[src/rtl/alu_pkg.sv]
// ============================================================================
// Module      : alu_pkg
// Description : Shared op encodings and FSM state type for the serial ALU.
// Revision    : 1.0 - initial release
// ============================================================================
`default_nettype none

package alu_pkg;

    localparam logic [1:0] OP_ADD  = 2'b00;
    localparam logic [1:0] OP_SUB  = 2'b01;
    localparam logic [1:0] OP_NAND = 2'b10;
    localparam logic [1:0] OP_OR   = 2'b11;

    typedef enum logic [1:0] {
        S_IDLE = 2'd0,
        S_BUSY = 2'd1,
        S_DONE = 2'd2
    } state_t;

endpackage

`default_nettype wire

[src/rtl/alu_chunk.sv]
// ============================================================================
// Module      : alu_chunk
// Description : Combinational CHUNK-bit ALU slice with carry in/out.
// Revision    : 1.0 - initial release
// ============================================================================
`default_nettype none

module alu_chunk
    import alu_pkg::*;
#(
    parameter int CHUNK = 2
) (
    input  logic [1:0]       op,
    input  logic [CHUNK-1:0] a_chunk,
    input  logic [CHUNK-1:0] b_chunk,
    input  logic             cin,
    output logic [CHUNK-1:0] o_chunk,
    output logic             cout
);

    logic [CHUNK-1:0] w_b_eff;
    logic [CHUNK:0]   w_sum;

    always_comb begin
        w_b_eff = (op == OP_SUB) ? ~b_chunk : b_chunk;
        w_sum   = {1'b0, a_chunk} + {1'b0, w_b_eff} + {{CHUNK{1'b0}}, cin};
        o_chunk = '0;
        cout    = 1'b0;
        case (op)
            OP_ADD, OP_SUB: begin
                o_chunk = w_sum[CHUNK-1:0];
                cout    = w_sum[CHUNK];
            end
            OP_NAND: o_chunk = ~(a_chunk & b_chunk);
            default: o_chunk = a_chunk | b_chunk;
        endcase
    end

endmodule

`default_nettype wire

[src/rtl/alu_serial.sv]
// ============================================================================
// Module      : alu_serial
// Description : Bit-serial (CHUNK bits/cycle) ALU with valid/ready handshakes.
//               Optional zero/ovf outputs enabled by macro ALU_SERIAL_FLAGS_EN.
// Revision    : 1.0 - initial release
// ============================================================================
`default_nettype none

module alu_serial
    import alu_pkg::*;
#(
    parameter int WIDTH = 8,
    parameter int CHUNK = 2
) (
    input  logic             clk,
    input  logic             rst,
    input  logic             in_valid,
    output logic             in_ready,
    input  logic [1:0]       op,
    input  logic [WIDTH-1:0] a,
    input  logic [WIDTH-1:0] b,
    output logic             out_valid,
    input  logic             out_ready,
    output logic [WIDTH-1:0] result,
    output logic             cout
`ifdef ALU_SERIAL_FLAGS_EN
    ,
    output logic             zero,
    output logic             ovf
`endif
);

    localparam int C_N     = WIDTH / CHUNK;
    localparam int C_CNT_W = (C_N > 1) ? $clog2(C_N) : 1;
    localparam logic [C_CNT_W-1:0] C_LAST = C_CNT_W'(C_N - 1);

    generate
        if ((WIDTH % CHUNK) != 0 || CHUNK > WIDTH) begin : g_bad_cfg
            $error("alu_serial: WIDTH must be a multiple of CHUNK and CHUNK <= WIDTH");
        end
    endgenerate

    state_t             r_state_q, w_state_d;
    logic [1:0]         r_op_q,    w_op_d;
    logic [WIDTH-1:0]   r_a_q,     w_a_d;
    logic [WIDTH-1:0]   r_b_q,     w_b_d;
    logic [WIDTH-1:0]   r_res_q,   w_res_d;
    logic               r_carry_q, w_carry_d;
    logic [C_CNT_W-1:0] r_cnt_q,   w_cnt_d;

    logic [CHUNK-1:0]   w_a_chunk;
    logic [CHUNK-1:0]   w_b_chunk;
    logic [CHUNK-1:0]   w_o_chunk;
    logic               w_chunk_cout;

    assign w_a_chunk = r_a_q[int'(r_cnt_q) * CHUNK +: CHUNK];
    assign w_b_chunk = r_b_q[int'(r_cnt_q) * CHUNK +: CHUNK];

    alu_chunk #(
        .CHUNK (CHUNK)
    ) u_chunk (
        .op      (r_op_q),
        .a_chunk (w_a_chunk),
        .b_chunk (w_b_chunk),
        .cin     (r_carry_q),
        .o_chunk (w_o_chunk),
        .cout    (w_chunk_cout)
    );

    always_comb begin
        w_state_d = r_state_q;
        w_op_d    = r_op_q;
        w_a_d     = r_a_q;
        w_b_d     = r_b_q;
        w_res_d   = r_res_q;
        w_carry_d = r_carry_q;
        w_cnt_d   = r_cnt_q;
        case (r_state_q)
            S_IDLE: begin
                if (in_valid) begin
                    w_op_d    = op;
                    w_a_d     = a;
                    w_b_d     = b;
                    // SUB's +1 enters as the initial carry into the LSB chunk
                    w_carry_d = (op == OP_SUB);
                    w_cnt_d   = '0;
                    w_state_d = S_BUSY;
                end
            end
            S_BUSY: begin
                w_res_d[int'(r_cnt_q) * CHUNK +: CHUNK] = w_o_chunk;
                w_carry_d = w_chunk_cout;
                if (r_cnt_q == C_LAST) begin
                    w_cnt_d   = '0;
                    w_state_d = S_DONE;
                end else begin
                    w_cnt_d = r_cnt_q + 1'b1;
                end
            end
            S_DONE: begin
                if (out_ready) begin
                    w_state_d = S_IDLE;
                end
            end
            default: w_state_d = S_IDLE;
        endcase
    end

    always_ff @(posedge clk) begin
        if (rst) begin
            r_state_q <= S_IDLE;
            r_op_q    <= '0;
            r_a_q     <= '0;
            r_b_q     <= '0;
            r_res_q   <= '0;
            r_carry_q <= 1'b0;
            r_cnt_q   <= '0;
        end else begin
            r_state_q <= w_state_d;
            r_op_q    <= w_op_d;
            r_a_q     <= w_a_d;
            r_b_q     <= w_b_d;
            r_res_q   <= w_res_d;
            r_carry_q <= w_carry_d;
            r_cnt_q   <= w_cnt_d;
        end
    end

    assign in_ready  = (r_state_q == S_IDLE);
    assign out_valid = (r_state_q == S_DONE);
    assign result    = r_res_q;
    assign cout      = r_carry_q;

`ifdef ALU_SERIAL_FLAGS_EN
    logic w_ovf_raw;

    // Signed overflow: operands (b inverted for SUB) agree in sign but result differs
    always_comb begin
        w_ovf_raw = 1'b0;
        case (r_op_q)
            OP_ADD:  w_ovf_raw = (r_a_q[WIDTH-1] == r_b_q[WIDTH-1]) &&
                                 (r_res_q[WIDTH-1] != r_a_q[WIDTH-1]);
            OP_SUB:  w_ovf_raw = (r_a_q[WIDTH-1] != r_b_q[WIDTH-1]) &&
                                 (r_res_q[WIDTH-1] != r_a_q[WIDTH-1]);
            default: w_ovf_raw = 1'b0;
        endcase
    end

    assign zero = out_valid && (r_res_q == '0);
    assign ovf  = out_valid && w_ovf_raw;
`endif

endmodule

`default_nettype wire

[config.mk]
export PLATFORM = ihp-sg13g2
export DESIGN_NAME = alu_serial
export DESIGN_NICKNAME = d
export VERILOG_FILES = /design/src/rtl/alu_pkg.sv /design/src/rtl/alu_chunk.sv /design/src/rtl/alu_serial.sv
export SDC_FILE = /design/constraint.sdc
export NUM_CORES = 1
export LEC_CHECK = 0
export ABC_AREA = 1
export BUFFER_PORTS_ARGS = -buffer_cell sg13g2_buf_2
export CORE_MARGIN = 17
export CORE_UTILIZATION = 45
export DETAILED_ROUTE_END_ITERATION = 6
export PLACE_DENSITY = 0.63
export REMOVE_ABC_BUFFERS = 1
export SETUP_SLACK_MARGIN = 0.05
export SLEW_MARGIN = 25
export SYNTH_ARGS = -nofsm -noshare
export SYNTH_HDL_FRONTEND = slang
export SYNTH_SLANG_ARGS = --single-unit
export TNS_END_PERCENT = 50
[constraint.sdc]
create_clock -name clk -period 1.3 [get_ports clk]
set_input_delay 0.13 -clock clk [delete_from_list [all_inputs] [get_ports clk]]
set_output_delay 0.13 -clock clk [all_outputs]
set_load 0.005 [all_outputs]
[ihp-sg13g2_excerpts/config.mk]
# From ihp-sg13g2/config.mk (excerpt)
# The design's config.mk overrides what is set with ?=.
export DONT_USE_CELLS += \
sg13g2_lgcp_1 \
sg13g2_sighold \
sg13g2_slgcp_1 \
sg13g2_dfrbp_2
export IO_PLACER_V ?= Metal2
export IO_PLACER_H ?= Metal3
export MIN_ROUTING_LAYER    ?= Metal2
export MAX_ROUTING_LAYER    ?= Metal5
[ihp-sg13g2_excerpts/tech.lef]
# From ihp-sg13g2/lef/sg13g2_tech.lef (excerpt)
LAYER Metal2
  TYPE ROUTING ;
  DIRECTION VERTICAL ;
  PITCH 0.48 ;
  WIDTH 0.20 ;
END Metal2
LAYER Metal3
  TYPE ROUTING ;
  DIRECTION HORIZONTAL ;
  PITCH 0.42 ;
  WIDTH 0.20 ;
END Metal3
LAYER Metal4
  TYPE ROUTING ;
  DIRECTION VERTICAL ;
  PITCH 0.48 ;
  WIDTH 0.20 ;
END Metal4
LAYER Metal5
  TYPE ROUTING ;
  DIRECTION HORIZONTAL ;
  PITCH 0.42 ;
  WIDTH 0.20 ;
END Metal5
# From ihp-sg13g2/lef/sg13g2_stdcell.lef (excerpt)
SITE CoreSite
  CLASS CORE ;
  SIZE 0.48 BY 3.78 ;
END CoreSite
[ihp-sg13g2_excerpts/setRC.tcl]
# From ihp-sg13g2/setRC.tcl (excerpt)
# Resistance in kohm and capacitance in pF, per um of wire. Final timing uses extracted values instead.
set_layer_rc -layer Metal2 -resistance 2.53519E-03 -capacitance 1.69121E-04
set_layer_rc -layer Metal3 -resistance 1.54329E-03 -capacitance 1.82832E-04
set_layer_rc -layer Metal4 -resistance 6.31424E-04 -capacitance 1.66454E-04
set_layer_rc -layer Metal5 -resistance 6.84051E-04 -capacitance 8.57431E-05
set_wire_rc -signal -resistance 2.07259E-03 -capacitance 1.73072E-04
set_wire_rc -clock -resistance 2.48603E-03 -capacitance 1.44812E-04
[ihp-sg13g2_excerpts/cells.lib]
/* Parts of the Liberty data used for synthesis and timing (excerpt, values as in the source). It
   holds, for a selection of cell families, the type with the most total area after synthesis of run
   1. It also covers part of the worst setup path after synthesis of run 1. Some of that path's arcs
   have their delay table, in full. Other cells, attributes and tables are omitted. */
/* ihp-sg13g2/lib/sg13g2_stdcell_typ_1p20V_25C.lib */
library (sg13g2_stdcell_typ_1p20V_25C) {
  delay_model : table_lookup;
  capacitive_load_unit (1,pf);
  leakage_power_unit : "1pW";
  time_unit : "1ns";
  voltage_unit : "1V";
  nom_temperature : 25;
  nom_voltage : 1.2;
  operating_conditions (sg13g2_stdcell_typ_1p20V_25C) {
    process : 1;
    temperature : 25;
    voltage : 1.2;
  }
  lu_table_template (TIMING_DELAY_7x7ds1) {
    variable_1 : input_net_transition;
    variable_2 : total_output_net_capacitance;
  }
  cell (sg13g2_a21oi_1) {
    area : 9.072;
    cell_leakage_power : 114.477;
    pin (Y) {
      direction : "output";
      function : "!((A1*A2)+B1)";
      max_capacitance : 0.3;
    }
    pin (A1) {
      direction : "input";
      capacitance : 0.00301392;
    }
    pin (A2) {
      direction : "input";
      capacitance : 0.00304949;
    }
    pin (B1) {
      direction : "input";
      capacitance : 0.00287829;
    }
  }
  cell (sg13g2_dfrbpq_1) {
    area : 48.9888;
    cell_leakage_power : 510.516;
    pin (Q) {
      direction : "output";
      function : "IQ";
      max_capacitance : 0.3;
      timing () {
        related_pin : "CLK";
        timing_sense : non_unate;
        timing_type : rising_edge;
        cell_rise (TIMING_DELAY_7x7ds1) {
          index_1 ("0.0186, 0.0966, 0.174, 0.3294, 0.6408, 1.263, 2.5074");
          index_2 ("0.001, 0.0234, 0.039, 0.0648, 0.108, 0.18, 0.3");
          values ( \
            "0.156312, 0.221556, 0.264872, 0.336742, 0.456284, 0.655461, 0.98727", \
            "0.193883, 0.259702, 0.303134, 0.374646, 0.494267, 0.693571, 1.02603", \
            "0.219552, 0.28525, 0.328671, 0.400172, 0.519756, 0.718981, 1.05283", \
            "0.258003, 0.323679, 0.367198, 0.438686, 0.558207, 0.75734, 1.0894", \
            "0.313349, 0.378983, 0.422406, 0.494019, 0.613563, 0.812697, 1.14462", \
            "0.389671, 0.455303, 0.498808, 0.570266, 0.689911, 0.889149, 1.22102", \
            "0.492522, 0.55849, 0.601935, 0.673454, 0.793027, 0.992345, 1.32417" \
          );
        }
      }
    }
    pin (CLK) {
      direction : "input";
      capacitance : 0.00276968;
    }
    pin (D) {
      direction : "input";
      capacitance : 0.00141962;
    }
    pin (RESET_B) {
      direction : "input";
      capacitance : 0.00508666;
    }
    ff (IQ,IQN) {
      clear : "RESET_B'";
      clocked_on : "CLK";
      next_state : "D";
    }
  }
  cell (sg13g2_nand2_2) {
    area : 10.8864;
    pin (Y) {
      direction : "output";
      function : "!(A*B)";
      max_capacitance : 0.6;
      timing () {
        related_pin : "B";
        timing_sense : negative_unate;
        timing_type : combinational;
        cell_rise (TIMING_DELAY_7x7ds1) {
          index_1 ("0.0186, 0.0966, 0.174, 0.3294, 0.6408, 1.263, 2.5074");
          index_2 ("0.001, 0.0468, 0.078, 0.1296, 0.216, 0.36, 0.6");
          values ( \
            "0.0246127, 0.0903247, 0.133784, 0.205462, 0.325464, 0.525477, 0.858124", \
            "0.0487727, 0.133504, 0.17829, 0.250165, 0.370137, 0.570481, 0.902809", \
            "0.0611994, 0.168046, 0.21761, 0.292105, 0.412426, 0.612261, 0.945095", \
            "0.0776601, 0.22231, 0.28416, 0.370306, 0.49817, 0.700453, 1.03333", \
            "0.0970966, 0.301209, 0.384331, 0.496352, 0.649772, 0.871069, 1.21215", \
            "0.117837, 0.402762, 0.52099, 0.672913, 0.87744, 1.15228, 1.53852", \
            "0.135257, 0.528177, 0.697817, 0.918504, 1.20165, 1.57283, 2.06489" \
          );
        }
      }
    }
    pin (A) {
      direction : "input";
      capacitance : 0.00559162;
    }
    pin (B) {
      direction : "input";
      capacitance : 0.00571313;
    }
  }
  cell (sg13g2_nor3_1) {
    area : 9.072;
    pin (Y) {
      direction : "output";
      function : "!(A+B+C)";
      max_capacitance : 0.3;
      timing () {
        related_pin : "C";
        timing_sense : negative_unate;
        timing_type : combinational;
        cell_rise (TIMING_DELAY_7x7ds1) {
          index_1 ("0.0186, 0.0966, 0.174, 0.3294, 0.6408, 1.263, 2.5074");
          index_2 ("0.001, 0.0234, 0.039, 0.0648, 0.108, 0.18, 0.3");
          values ( \
            "0.05497, 0.255903, 0.392517, 0.618077, 0.995398, 1.62475, 2.67217", \
            "0.079928, 0.28532, 0.42247, 0.648649, 1.02742, 1.6559, 2.70405", \
            "0.0963977, 0.315647, 0.452484, 0.678887, 1.0568, 1.68655, 2.73439", \
            "0.11943, 0.375461, 0.516709, 0.74326, 1.12112, 1.75048, 2.79877", \
            "0.152682, 0.473243, 0.633798, 0.873176, 1.25466, 1.88333, 2.93113", \
            "0.200094, 0.611651, 0.809913, 1.09075, 1.50509, 2.14683, 3.19143", \
            "0.268871, 0.802406, 1.05985, 1.41127, 1.91209, 2.6306, 3.7215" \
          );
        }
      }
    }
    pin (A) {
      direction : "input";
      capacitance : 0.00301098;
    }
    pin (B) {
      direction : "input";
      capacitance : 0.00302226;
    }
    pin (C) {
      direction : "input";
      capacitance : 0.00289876;
    }
  }
  cell (sg13g2_o21ai_1) {
    area : 9.072;
    cell_leakage_power : 126.64;
    pin (Y) {
      direction : "output";
      function : "!((A1+A2)*B1)";
      max_capacitance : 0.3;
    }
    pin (A1) {
      direction : "input";
      capacitance : 0.00337155;
    }
    pin (A2) {
      direction : "input";
      capacitance : 0.0033406;
    }
    pin (B1) {
      direction : "input";
      capacitance : 0.00320963;
    }
  }
}
Word level (Yosys, flattened, before mapping) --
Cells that the tools add are included. W data, S select, Z words.
Storage, ports and cells: register bits after elaboration 31, output and inout bits 11
Cells by class: $add $sub $neg 4, reductions and logical operators 7, bitwise gates (word level) 4, shift-type cells 4, muxes and demuxes 13, equality and inequality tests 9
Operators with widths (count):
- $neg A3 Y33 | 1
- $shift A2 B33 Y8 const A | 1
- $shiftx A2 B33 Y8 | 1
- $shiftx A8 B4 Y2 | 2
- $mux W2 | 6
- $bwmux W8 | 1
- $pmux W2 S2 | 2
- $eq A2 B1 Y1 const B | 3
- $eq A2 B2 Y1 const B | 3
- $pmux W2 S3 | 1
- $logic_not A2 Y1 | 2
- $ne A2 B2 Y1 const B | 2
- $not A2 Y2 | 2
- $reduce_and A2 Y1 | 2
- $add A2 B2 Y3 | 1
- $add A3 B1 Y3 | 1
- $reduce_and A3 Y1 | 1
- $add A2 B1 Y2 const B | 1
- $and A2 B2 Y2 | 1
- $mux W1 | 2
- $ne A2 B1 Y1 const B | 1
- $or A2 B2 Y2 | 1
- $pmux W1 S2 | 1
- $reduce_bool A2 Y1 | 1
- $reduce_or A2 Y1 | 1

Depth between registers and ports, before layout --
Gate-level depths: netlist of run 1.
depth in word-level cells 8, mapped depth 16, gate-level depth less buffers 16

Cells and area by module --
From an unflattened synthesis of run 1, not the netlist that was laid out.
Unflattened totals: cell total of the unflattened synthesis 226, area total of the unflattened synthesis 3271.2 um^2
By module, submodules not included:
- alu_serial | times used 1, cells each 187, area each 2917.4 um^2
- alu_chunk | times used 1, cells each 39, area each 353.8 um^2

Worst setup path before layout of run 1 --
No wires, ideal clock.
path kind flip-flop to flip-flop, start register r_cnt_q[0], end register r_res_q[5], in the netlist result[5], path buffers 1, period minus slack after synthesis 1178 ps, arrival 1059 ps, library setup time 119 ps, cell stages (with the launch flop) 13, path slack 122 ps, data required time 1181 ps, cells stage by stage dfrbpq_1 -> buf_16 -> nand2_2 -> o21ai_1 -> nor2_2 -> nand2_1 -> nand3_1 -> nand2_2 -> nand2_1 -> nand2_2 -> nor2_2 -> nor3_1 -> nor2b_1
On the way: longest elaborated chain between the ends 8
RTL lines:
- start, declared | RTL line alu_serial.sv:49 | logic [C_CNT_W-1:0] r_cnt_q, w_cnt_d;
- start signal, assigned | RTL line alu_serial.sv:125 | r_cnt_q <= w_cnt_d;
- $shiftx A8 B4 Y2 | RTL line alu_serial.sv:57 | assign w_b_chunk = r_b_q[int'(r_cnt_q) * CHUNK +: CHUNK];
- $not A2 Y2 | RTL line alu_chunk.sv:25 | w_b_eff = (op == OP_SUB) ? ~b_chunk : b_chunk;
- $mux W2 | RTL line alu_chunk.sv:25
- $add A2 B2 Y3 | RTL line alu_chunk.sv:26 | w_sum = {1'b0, a_chunk} + {1'b0, w_b_eff} + {{CHUNK{1'b0}}, cin};
- $add A3 B1 Y3 | RTL line alu_chunk.sv:26
- $pmux W2 S2 | RTL line alu_chunk.sv:29 | case (op)
- $shiftx A2 B33 Y8 | RTL line alu_serial.sv:91 | w_res_d[int'(r_cnt_q) * CHUNK +: CHUNK] = w_o_chunk;
- $bwmux W8 (*) | RTL line alu_serial.sv:91
- end signal, assigned | RTL line alu_serial.sv:123 | r_res_q <= w_res_d;
- end, declared | RTL line alu_serial.sv:47 | logic [WIDTH-1:0] r_res_q, w_res_d;
Every way passes the cells marked *; elsewhere a longest branch is shown, timed or not. A chain may end at the register's enable or synchronous reset.

Worst setup path in the final report of run 1 --
start register r_cnt_q[0], end register r_res_q[3], in the netlist result[3]
Same word-level chain as after synthesis.

Cells and area after synthesis of run 1, for the excerpt's cell types --
Cells by type:
- dfrbpq_1 | count 31, area of all instances 1518.7 um^2
- a21oi_1 | count 35, area of all instances 317.5 um^2
- o21ai_1 | count 31, area of all instances 281.2 um^2
- nand2_2 | count 5, area of all instances 54.4 um^2
- nor3_1 | count 3, area of all instances 27.2 um^2
- other types (17) | count 120, area of all instances 961.6 um^2
- all cells | count 225, area of all instances 3160.7 um^2

Slew, load and delay along the worst setup path after synthesis of run 1 --
No wires, ideal clock.
Launch: path kind flip-flop to flip-flop, launch clock arrival 0.0000 ns
Arcs:
- dfrbpq_1 | pins CLK -> Q, edge in and out rise -> rise, input transition 0.0000 ns, load capacitance 0.0288 pF, cell delay 0.2276 ns, output arrival 0.2276 ns
- buf_16 | pins A -> X, edge in and out rise -> rise, input transition 0.1249 ns, load capacitance 0.0452 pF, cell delay 0.1115 ns, output arrival 0.3391 ns
- nand2_2 | pins B -> Y, edge in and out rise -> fall, input transition 0.0300 ns, load capacitance 0.0154 pF, cell delay 0.0689 ns, output arrival 0.4080 ns
- o21ai_1 | pins A2 -> Y, edge in and out fall -> rise, input transition 0.0606 ns, load capacitance 0.0058 pF, cell delay 0.1085 ns, output arrival 0.5165 ns
- nor2_2 | pins B -> Y, edge in and out rise -> fall, input transition 0.0980 ns, load capacitance 0.0114 pF, cell delay 0.0615 ns, output arrival 0.5780 ns
- nand2_1 | pins A -> Y, edge in and out fall -> rise, input transition 0.0403 ns, load capacitance 0.0062 pF, cell delay 0.0448 ns, output arrival 0.6228 ns
- nand3_1 | pins C -> Y, edge in and out rise -> fall, input transition 0.0442 ns, load capacitance 0.0083 pF, cell delay 0.1102 ns, output arrival 0.7330 ns
- nand2_2 | pins B -> Y, edge in and out fall -> rise, input transition 0.0930 ns, load capacitance 0.0120 pF, cell delay 0.0677 ns, output arrival 0.8008 ns
- nand2_1 | pins B -> Y, edge in and out rise -> fall, input transition 0.0509 ns, load capacitance 0.0055 pF, cell delay 0.0650 ns, output arrival 0.8658 ns
- nand2_2 | pins A -> Y, edge in and out fall -> rise, input transition 0.0535 ns, load capacitance 0.0058 pF, cell delay 0.0367 ns, output arrival 0.9025 ns
- nor2_2 | pins B -> Y, edge in and out rise -> fall, input transition 0.0318 ns, load capacitance 0.0110 pF, cell delay 0.0370 ns, output arrival 0.9395 ns
- nor3_1 | pins C -> Y, edge in and out fall -> rise, input transition 0.0387 ns, load capacitance 0.0030 pF, cell delay 0.0794 ns, output arrival 1.0189 ns
- nor2b_1 | pins A -> Y, edge in and out rise -> fall, input transition 0.0804 ns, load capacitance 0.0014 pF, cell delay 0.0401 ns, output arrival 1.0590 ns
At the end point: arrival 1.0590 ns, data required time 1.1806 ns, path slack 0.1216 ns

==> flow_metrics.tcl, run 1 <==
set metrics [dict create \
    drt-total-wl_microns 6044 \
    arrival_ps 1390 \
    start_kind "register" \
    dieArea_sq_mm 0.01388 \
    antenna_found_initial 0 \
    drv_fanout 0 \
    holdPathStages 3 \
    grt_max_degree 9 \
    ff2ff_setup_slack_ps 4 \
    die_x_microns 117.8 \
    hp-class "input pin to register" \
    fin_crit_sh_pct 99.69 \
    ys_ff_latch 31 \
    required_ps 1390 \
    start_util_pct 47.67 \
    fin_crit_ps 1296 \
    rows 21 \
    final_nets 341 \
    taps 0 \
    wl_metal2_microns 3251 \
    power.density_mw_per_mm2 552.4 \
    skew_ps 5.003 \
    cts_buffers 9 \
    status "finished clean" \
    io_buffer_count 32 \
    drive_gt1_share_pct 25.79 \
    cp_max_fo 7 \
    num_vias 1649 \
    p_leak_nw 178.1 \
    route.metal3.wl_microns 2647 \
    drc_errors 0 \
    total_power_w 0.002205 \
    cts_tree "built" \
    max_freq_mhz 771.6 \
    track_usage_pct 6.362 \
    rr_endpoint "result[3]$_SDFFE_PP0P_" \
    ys_seq_area_share_pct 48.05 \
    wl_per_cell_microns 19.01 \
    r2r_start "r_cnt_q[0]$_SDFFE_PP0P_" \
    grt_pass1_vias 1655 \
    place_area_sq_mm 0.003690 \
    h-tree-depth 3 \
    setup_viol 0 \
    die_h_microns 117.8 \
    path_clk_slew_ps 40 \
    worst_slew_pin_slew_ps 244.3 \
    wl_metal4_microns 144 \
    hold_violations 0 \
    pin_count 33 \
    crit_type "register to register" \
    peakVddDrop_mv 8.000 \
    clk_latency_ps 220 \
    grt_pass1_wl_microns 9619 \
    antennaDiodeCount 0 \
    fin_util_pct 60.21 \
    drtAntennaViolNets 0 \
    grt_overflow 0 \
    endpoint_kind "register" \
    hold_end "r_b_q[0]$_SDFFE_PP0P_" \
    cts-root-buf "buf_4" \
    syn_to_final_growth_pct 26.29 \
    gp_congestion 0.4688 \
    slew_viol_final 0 \
    clockBufferDepth 2 \
    reg2reg_depth 12 \
    synth_cell_types 22 \
    syn_avg_cell_area_sq_um 14.05 \
    final.hold.worst_slack_ps 109.8 \
    slew_headroom_pct 90.26 \
    synthCells 225 \
    first_iter_violations 67 \
    viasPerCell 5.186 \
    min_from "b[0]" \
    yosys_warnings 1 \
    core_region_area_sq_mm 0.006630 \
    design_area_sq_mm 0.003992 \
    cap_violations 0 \
    clock-sinks 31 \
    dr.pass1.iters 4 \
    netlist_area_sq_mm 0.003161 \
    place_hpwl_microns 4576 \
    rsz0062_at_grt "yes" \
]
sequential cells by signal, summed over array words and instances (netlist names):
name,count
cout,1
r_a_q,8
r_b_q,8
r_cnt_q,2
r_op_q,2
r_state_q,2
result,8
cells by family after synthesis:
| logic type | synth area share (%) |
|---|---|
| flops | 48.05 |
| buf+inv | 9.989 |
| simple gates | 20.95 |
| xor+xnor | 0.4592 |
| other cells | 0.2296 |
| compound gates | 20.32 |
cell usage in the layout, fill, tap and decap left out, types with 2 or more instances in the layout:
cell type	instances
a21oi_1	35
a21oi_2	2
buf_1	27
buf_2	32
buf_4	9
dfrbpq_1	29
dfrbpq_2	2
inv_1	35
inv_2	3
inv_4	2
nand2_1	18
nand2_2	15
nand2b_1	2
nand3_1	7
nor2_1	13
nor2_2	12
nor2b_1	4
nor2b_2	2
nor3_1	2
nor3_2	2
o21ai_1	31
tiehi	31
report_power, final:
group | internal (W) | switching [W]
Sequential | 0.00137 | 0.0000252
Clock | 0.000255 | 0.000229
Combinational | 0.000127 | 0.000200
what timing repair did:
item / 4_1_cts / 5_1_grt
setup buffers: 8 / 7
hold buffers: 0 / 0
cloned: 0 / 0
pin swaps: 8 / 7
endpoints found under the setup margin: 9 / 9
resized for setup: 9 / 7
worst max-delay path, stage by stage, from the launching register on:
cell	delay, ps
dfrbpq_2	190
buf_8	90
nor2_2	130
nand2_2	80
nand2_2	40
nor2_2	60
nand2_2	30
nand3_1	120
a21oi_2	130
nor2_2	80
nor2_2	100
nor3_2	60
nor2b_1	50
stage by stage:
stage	TNS (ps)	setup WS (ps)	cells
after global placement	0	6.159	293
after detailed placement	-135.6	-31.85	293
after CTS	0	32.24	311
final	0	3.992	318
after floorplan	0	90.69	248
after global routing	-889.7	-117.0	318
Yosys cell counts:
| cell | number | area, sq um |
|---|---|---|
| nand2_1 | 28 | 203.2 |
| nand3_1 | 7 | 63.50 |
| nand2b_1 | 2 | 18.14 |
| nor2_1 | 15 | 108.9 |
| nor2_2 | 10 | 108.9 |
| nor3_1 | 3 | 27.22 |
| buf_1 | 6 | 43.55 |
| tiehi | 1 | 7.258 |
| inv_2 | 2 | 14.52 |
| nor2b_2 | 2 | 25.40 |
| o21ai_1 | 31 | 281.2 |
| inv_1 | 35 | 190.5 |
| a221oi_1 | 1 | 14.52 |
| inv_4 | 2 | 21.77 |
| a21oi_1 | 35 | 317.5 |
| nor3_2 | 1 | 16.33 |
| nand2_2 | 5 | 54.43 |
| buf_16 | 1 | 45.36 |
| a21oi_2 | 2 | 29.03 |
| nor2b_1 | 4 | 36.29 |
| dfrbpq_1 | 31 | 1519 |
| xnor2_1 | 1 | 14.52 |
area by class of cell:
cell class / count / area, sq um
repair buffers: 60 / 509.8
inverters: 39 / 228.6
flip-flops and latches: 31 / 1522
fillers: 397 / 2638
clock inverters: 1 / 5.443
tie cells: 31 / 225.0
multi-input cells: 147 / 1370
clock buffers: 9 / 130.6
worst max path at each step:
stage | from | end | slack (ps) | depth (start not counted)
floorplan | r_cnt_q[0]$_SDFFE_PP0P_ | result[5]$_SDFFE_PP0P_ | 90 | 12
global placement | r_cnt_q[1]$_SDFFE_PP0P_ | result[5]$_SDFFE_PP0P_ | 6 | 12
detailed placement | r_cnt_q[1]$_SDFFE_PP0P_ | result[5]$_SDFFE_PP0P_ | -30 | 12
CTS | r_cnt_q[0]$_SDFFE_PP0P_ | result[5]$_SDFFE_PP0P_ | 30 | 13
global route | r_cnt_q[0]$_SDFFE_PP0P_ | result[3]$_SDFFE_PP0P_ | -120 | 12
finish | r_cnt_q[0]$_SDFFE_PP0P_ | result[3]$_SDFFE_PP0P_ | 4 | 12
metal layers:
layer | vias up | share of wire, % | GRT usage, %
Metal1 | 903 | - | -
Metal2 | 718 | 54 | 16.24
Metal3 | 28 | 44 | 9.974
Metal4 | 0 | 2.4 | 0
Metal5 | - | 0 | 0
No activity file was read; power rests on OpenSTA's default activity.
==> inputs of run 2 (changes only) <==
- ABC_AREA: 1 -> unset
- CORE_ASPECT_RATIO: unset -> 0.7
- HOLD_SLACK_MARGIN: unset -> 0.08
==> run 2 against run 1 <==
Effect of this change: the run now ends with negative setup slack unresolved; clock power decreased by 4%; via count decreased by 6.0%; largest cell class unchanged; register-to-register slack about the same.
==> flow_metrics.tcl, run 2 <==
set metrics [dict create \
    crit_type "register to register" \
    syn_to_final_growth_pct 31.75 \
    final_nets 312 \
    ys_seq_area_share_pct 49.12 \
    p_comb_share_pct 12.3 \
    synth_ff_type "dfrbpq_1" \
    netlist_area_sq_mm 0.003092 \
    finalWorstSetupSlack_ps -8.022 \
    setup_viol 1 \
    hold_violations 0 \
    reg2reg_depth 7 \
    cap_violations 0 \
    synthTopCellsByArea "dfrbpq_1 (49%), nand2_1 (9.9%), a21oi_1 (8.2%), mux4_1 (4.9%), mux2_1 (4.7%)" \
    pin_count 33 \
    wl_per_cell_microns 20.84 \
    num_vias 1550 \
    fin_cells 289 \
    grt_pass1_wl_microns 9518 \
    path_clk_slew_ps 40 \
    dr.pass1.iters 4 \
    cp_max_fo 6 \
    cts-root-buf "buf_4" \
    clock-sinks 31 \
    route.metal3.wl_microns 2469 \
    taps 0 \
    die_x_microns 133.1 \
    synth_cell_types 24 \
    grt_overflow 0 \
    p_switching_w 0.0003591 \
    fin_crit_ps 1308 \
    start_util_pct 48.90 \
    clk_latency_ps 220 \
    synthCells 189 \
    gp_congestion 0.4724 \
    endpoint_kind "register" \
    total_power_w 0.002094 \
    synth_area_leader_cell "dfrbpq_1" \
    grt_pass1_vias 1573 \
    slew_viol_final 0 \
    ys_ff_latch 31 \
    io_buffer_count 32 \
    power.share.sequential_pct 65.4 \
    mostFrequentLayoutCell "nand2_1" \
    h-tree-depth 3 \
    place_hpwl_microns 4638 \
    yosys_warnings 1 \
    drive_gt1_share_pct 16.96 \
    drtAntennaViolNets 0 \
    hp-class "input pin to register" \
    power.density_mw_per_mm2 514.1 \
    place_area_sq_mm 0.003612 \
    die_h_microns 103.4 \
    switching_share_pct 17.15 \
    dieArea_sq_mm 0.01375 \
    synth_top_area_share_pct 49.12 \
    antenna_found_initial 0 \
    core_region_area_sq_mm 0.006323 \
    skew_ps 3.879 \
    track_usage_pct 6.391 \
    drt-total-wl_microns 6024 \
    cts_buffers 9 \
    holdPathStages 3 \
    start_kind "register" \
    intPower_w 0.001735 \
    synth_common_cells "nand2_1 (42), dfrbpq_1 (31), a21oi_1 (28)" \
    max_freq_mhz 764.5 \
    dpl_worst_slack_ps -56.22 \
    grt_max_degree 9 \
    syn_avg_cell_area_sq_um 16.36 \
    design_area_sq_mm 0.004073 \
    fill_cells 334 \
    slew_headroom_pct 89.00 \
    drc_errors 0 \
    power_frac_clock_pct 22.3 \
    cts_tree "built" \
    worst_slew_pin_slew_ps 275.7 \
    synth_most_common_cell "nand2_1" \
    wl_metal2_microns 3277 \
    peakVddDrop_mv 3.159 \
    p_leak_nw 162.0 \
    viasPerCell 5.363 \
    first_iter_violations 128 \
    fin_crit_sh_pct 100.6 \
    drv_fanout 0 \
    wl_metal4_microns 278 \
    clockBufferDepth 2 \
    rsz0062_at_grt "yes" \
    rows 17 \
    violations "negative setup slack" \
    required_ps 1380 \
    status "finished, violations left" \
    arrival_ps 1390 \
    final_cell_mix "nand2_1 (42), buf_2 (36), tiehi (31)" \
    dp_cells 256 \
    antennaDiodeCount 0 \
    final.hold.worst_slack_ps 93.83 \
]
-- run 2: cells by family after synthesis --
| kind of cell | after synthesis | synth area share (%) |
|---|---|---|
| AND/OR/NAND/NOR | 84 | 22.01 |
| AO/OA/AOI/OAI | 42 | 12.91 |
| flip-flops | 31 | 49.12 |
| buffers and inverters | 15 | 4.225 |
| multiplexers | 12 | 9.625 |
| XOR/XNOR | 4 | 1.878 |
| other | 1 | 0.2347 |
-- run 2: metal layers --
metal | GRT usage (%) | part of all wire, %
Metal5 | 0 | 0
Metal3 | 9.414 | 41
Metal2 | 17.09 | 54
Metal4 | 0 | 4.6
-- run 2: final timing paths --
check                          start                    end  slack, ps
max          r_cnt_q[0]$_SDFFE_PP0P_      cout$_SDFFE_PP0P_         -8
min                             a[2]  r_a_q[2]$_SDFFE_PP0P_         90
max reg2reg  r_cnt_q[0]$_SDFFE_PP0P_      cout$_SDFFE_PP0P_         -8
min reg2reg    r_b_q[2]$_SDFFE_PP0P_  r_b_q[2]$_SDFFE_PP0P_        300
-- run 2: area by class of cell --
type | count | area, sq um | area share [%]
Inverter | 5 | 27.22 | 0.6682
Clock inverter | 1 | 5.443 | 0.1336
Tie cell | 31 | 225.0 | 5.523
Sequential cell | 31 | 1522 | 37.37
Multi-Input combinational cell | 142 | 1437 | 35.28
Clock buffer | 9 | 130.6 | 3.207
Timing Repair Buffer | 70 | 725.8 | 17.82
-- run 2: per-stage QoR --
step                setup TNS [ps]  utilization, %
global placement            -104.8           57.13
detailed placement          -316.1           57.13
floorplan                   -296.3               -
global route                -630.4           64.42
CTS                              0           63.53
finish                      -8.022           64.42
-- run 2: repair_timing --
item,4_1_cts,5_1_grt
cloned,0,0
setup buffers,6,2
hold buffers,13,2
setup endpoints to repair,9,9
resized for setup,5,1
endpoints found under the hold margin,13,2
pin swaps,5,6
-- run 2: worst max-delay path, cell delays in order (launching register included) --
cell	delay (ps)
dfrbpq_2	220
buf_2	100
mux4_1	300
xnor2_1	140
o21ai_1	110
a221oi_1	120
nand2b_1	80
a221oi_1	110
-- run 2: power groups by stage --
stage                     clock, W  combinational (W)  sequential, W
after floorplan                  0           0.000133        0.00138
after global placement           0           0.000209        0.00138
after detailed placement         0           0.000217        0.00138
after CTS                 0.000488           0.000248        0.00137
after global routing      0.000524           0.000287        0.00137
final                     0.000467           0.000258        0.00137
==> inputs of run 3 (changes only) <==
- TNS_END_PERCENT: 50 -> 1
- clock period: 1.3 -> 1.55 ns (I/O delays scaled with it)
==> run 3 against run 2 <==
Effect of this change: the flow now finishes without violations; final cell count decreased by 8.7%; sequential power decreased by 16%; clock-buffer cell count unchanged; critical path depth unchanged; global-route usage decreased by 0.25 points; register-to-register slack improved by 200 ps; critical path type unchanged; largest cell class unchanged; highest routed layer unchanged.
==> flow_metrics.tcl, run 3 (same netlist as run 2, synthesis figures left out) <==
set metrics [dict create \
    dieArea_sq_mm 0.01375 \
    start_kind "register" \
    antennaDiodeCount 0 \
    cts_buffers 9 \
    h-tree-depth 3 \
    postCtsHoldBufs 0 \
    clk_latency_ps 220 \
    cap_violations 0 \
    place_area_sq_mm 0.003591 \
    min_from "b[2]" \
    design_area_sq_mm 0.003732 \
    power.share.sequential_pct 66.6 \
    post_cts_resized 0 \
    drt-total-wl_microns 5480 \
    hold_end "r_b_q[2]$_SDFFE_PP0P_" \
    track_usage_pct 6.140 \
    drc_errors 0 \
    max_freq_mhz 735.0 \
    cts_tree "built" \
    fin_crit_ps 1361 \
    final_nets 287 \
    grt_pass1_wl_microns 9115 \
    fill_cells 355 \
    slew_viol_final 0 \
    drive_gt1_share_pct 16.67 \
    first_iter_violations 115 \
    crit_type "register to register" \
    place_hpwl_microns 4426 \
    drv_fanout 0 \
    pin_count 33 \
    holdPathStages 3 \
    fin_util_pct 59.02 \
    hold_violations 0 \
    grt_pass1_vias 1526 \
    p_comb_share_pct 10.3 \
    start_util_pct 48.90 \
    worst_slew_pin_slew_ps 250.1 \
    clock-sinks 31 \
    cp_max_fo 7 \
    setup_viol 0 \
    p_leak_nw 175.2 \
    core_region_area_sq_mm 0.006323 \
    r2r_start "r_cnt_q[0]$_SDFFE_PP0P_" \
    required_ps 1650 \
    wl_per_cell_microns 20.76 \
    switching_share_pct 17.26 \
    status "finished clean" \
    final_cell_mix "nand2_1 (42), buf_2 (33), tiehi (31)" \
    power_frac_clock_pct 23.0 \
    cpPeakStageDelay_ps 270 \
    cts-root-buf "buf_4" \
    gp_congestion 0.4799 \
    power.density_mw_per_mm2 461.8 \
    clockBufferDepth 2 \
    die_x_microns 133.1 \
    grt_max_degree 9 \
    die_h_microns 103.4 \
    syn_to_final_growth_pct 20.72 \
    rows 17 \
    ff2ff_setup_slack_ps 190 \
    fin_crit_sh_pct 87.78 \
    intPower_w 0.001426 \
    peakVddDrop_mv 9.763 \
    fin_setup_tns_ps 0 \
    drtAntennaViolNets 0 \
    reg2reg_depth 7 \
    hp-class "input pin to register" \
    dr.pass1.iters 4 \
    mostFrequentLayoutCell "nand2_1" \
    critPathSlowestCell "mux4_1" \
    io_buffer_count 32 \
    cts_post_setup_buffers_inserted 0 \
    endpoint_kind "register" \
    skew_ps 5.159 \
    arrival_ps 1460 \
    p_switching_w 0.0002976 \
    grt_overflow 0 \
    slew_headroom_pct 90.02 \
    rsz0062_at_grt "no" \
    rr_endpoint "result[6]$_SDFFE_PP0P_" \
    taps 0 \
    num_vias 1453 \
    viasPerCell 5.504 \
    crit_path_cell_trace "mux4_1, buf_1, xnor2_1, a21oi_1, nor4_1, and2_1, mux2_1" \
    path_clk_slew_ps 40 \
    antenna_found_initial 0 \
]
run 3: stage by stage:
step / total power, W / worst slack (ps) / cells / hold slack, ps
finish: 0.001724 / 189.4 / 264 / 98.02
global route: 0.001800 / 62.58 / 264 / 82.31
CTS: 0.001738 / 122.3 / 264 / 87.17
detailed placement: 0.001334 / 141.9 / 254 / 291.2
global placement: 0.001330 / 200.0 / 254 / 288.4
floorplan: 0.001267 / 173.8 / 209 / 207.7
run 3: final cells by class:
type / count / area [sq um] / share of cell area (%)
clock buffers: 9 / 130.6 / 3.500
repair buffers: 45 / 386.5 / 10.35
clock inverters: 1 / 5.443 / 0.1458
inverters: 5 / 27.22 / 0.7292
multi-input cells: 142 / 1435 / 38.45
tie cells: 31 / 225.0 / 6.028
flip-flops and latches: 31 / 1522 / 40.79
run 3: power by group through the flow:
stage               logic (W)  clock network [W]  registers [W]
floorplan            0.000112                  0        0.00116
global placement     0.000171                  0        0.00116
detailed placement   0.000175                  0        0.00116
CTS                  0.000176           0.000414        0.00115
global route         0.000200           0.000449        0.00115
finish               0.000178           0.000397        0.00115
run 3: metal layers:
metal   up-vias  global-route usage (%)  part of all wire (%)  routed length (microns)
Metal3       15                   9.907                    44                     2433
Metal4        0                       0                  0.80                       44
Metal5        -                       0                     0                        0
Metal2      647                   15.28                    55                     3002
Metal1      791                       -                     -                        -
run 3: worst max path at each step:
| stage | slack, ps | startpoint | endpoint |
|---|---|---|---|
| 2_1_floorplan | 170 | r_cnt_q[0]$_SDFFE_PP0P_ | result[7]$_SDFFE_PP0P_ |
| 3_3_place_gp | 200 | r_cnt_q[0]$_SDFFE_PP0P_ | result[6]$_SDFFE_PP0P_ |
| 3_5_place_dp | 140 | r_cnt_q[1]$_SDFFE_PP0P_ | result[6]$_SDFFE_PP0P_ |
| 4_1_cts | 120 | r_cnt_q[1]$_SDFFE_PP0P_ | result[6]$_SDFFE_PP0P_ |
| 5_1_grt | 60 | r_cnt_q[0]$_SDFFE_PP0P_ | cout$_SDFFE_PP0P_ |
| 6_report | 190 | r_cnt_q[0]$_SDFFE_PP0P_ | result[6]$_SDFFE_PP0P_ |
run 3: critical path: cells and delay by family (launching register included):
kind,cells,cell delay [ps]
mux,2,380
simple gates,2,330
flops,1,250
buf+inv,1,130
xor+xnor,1,100
compound gates,1,50
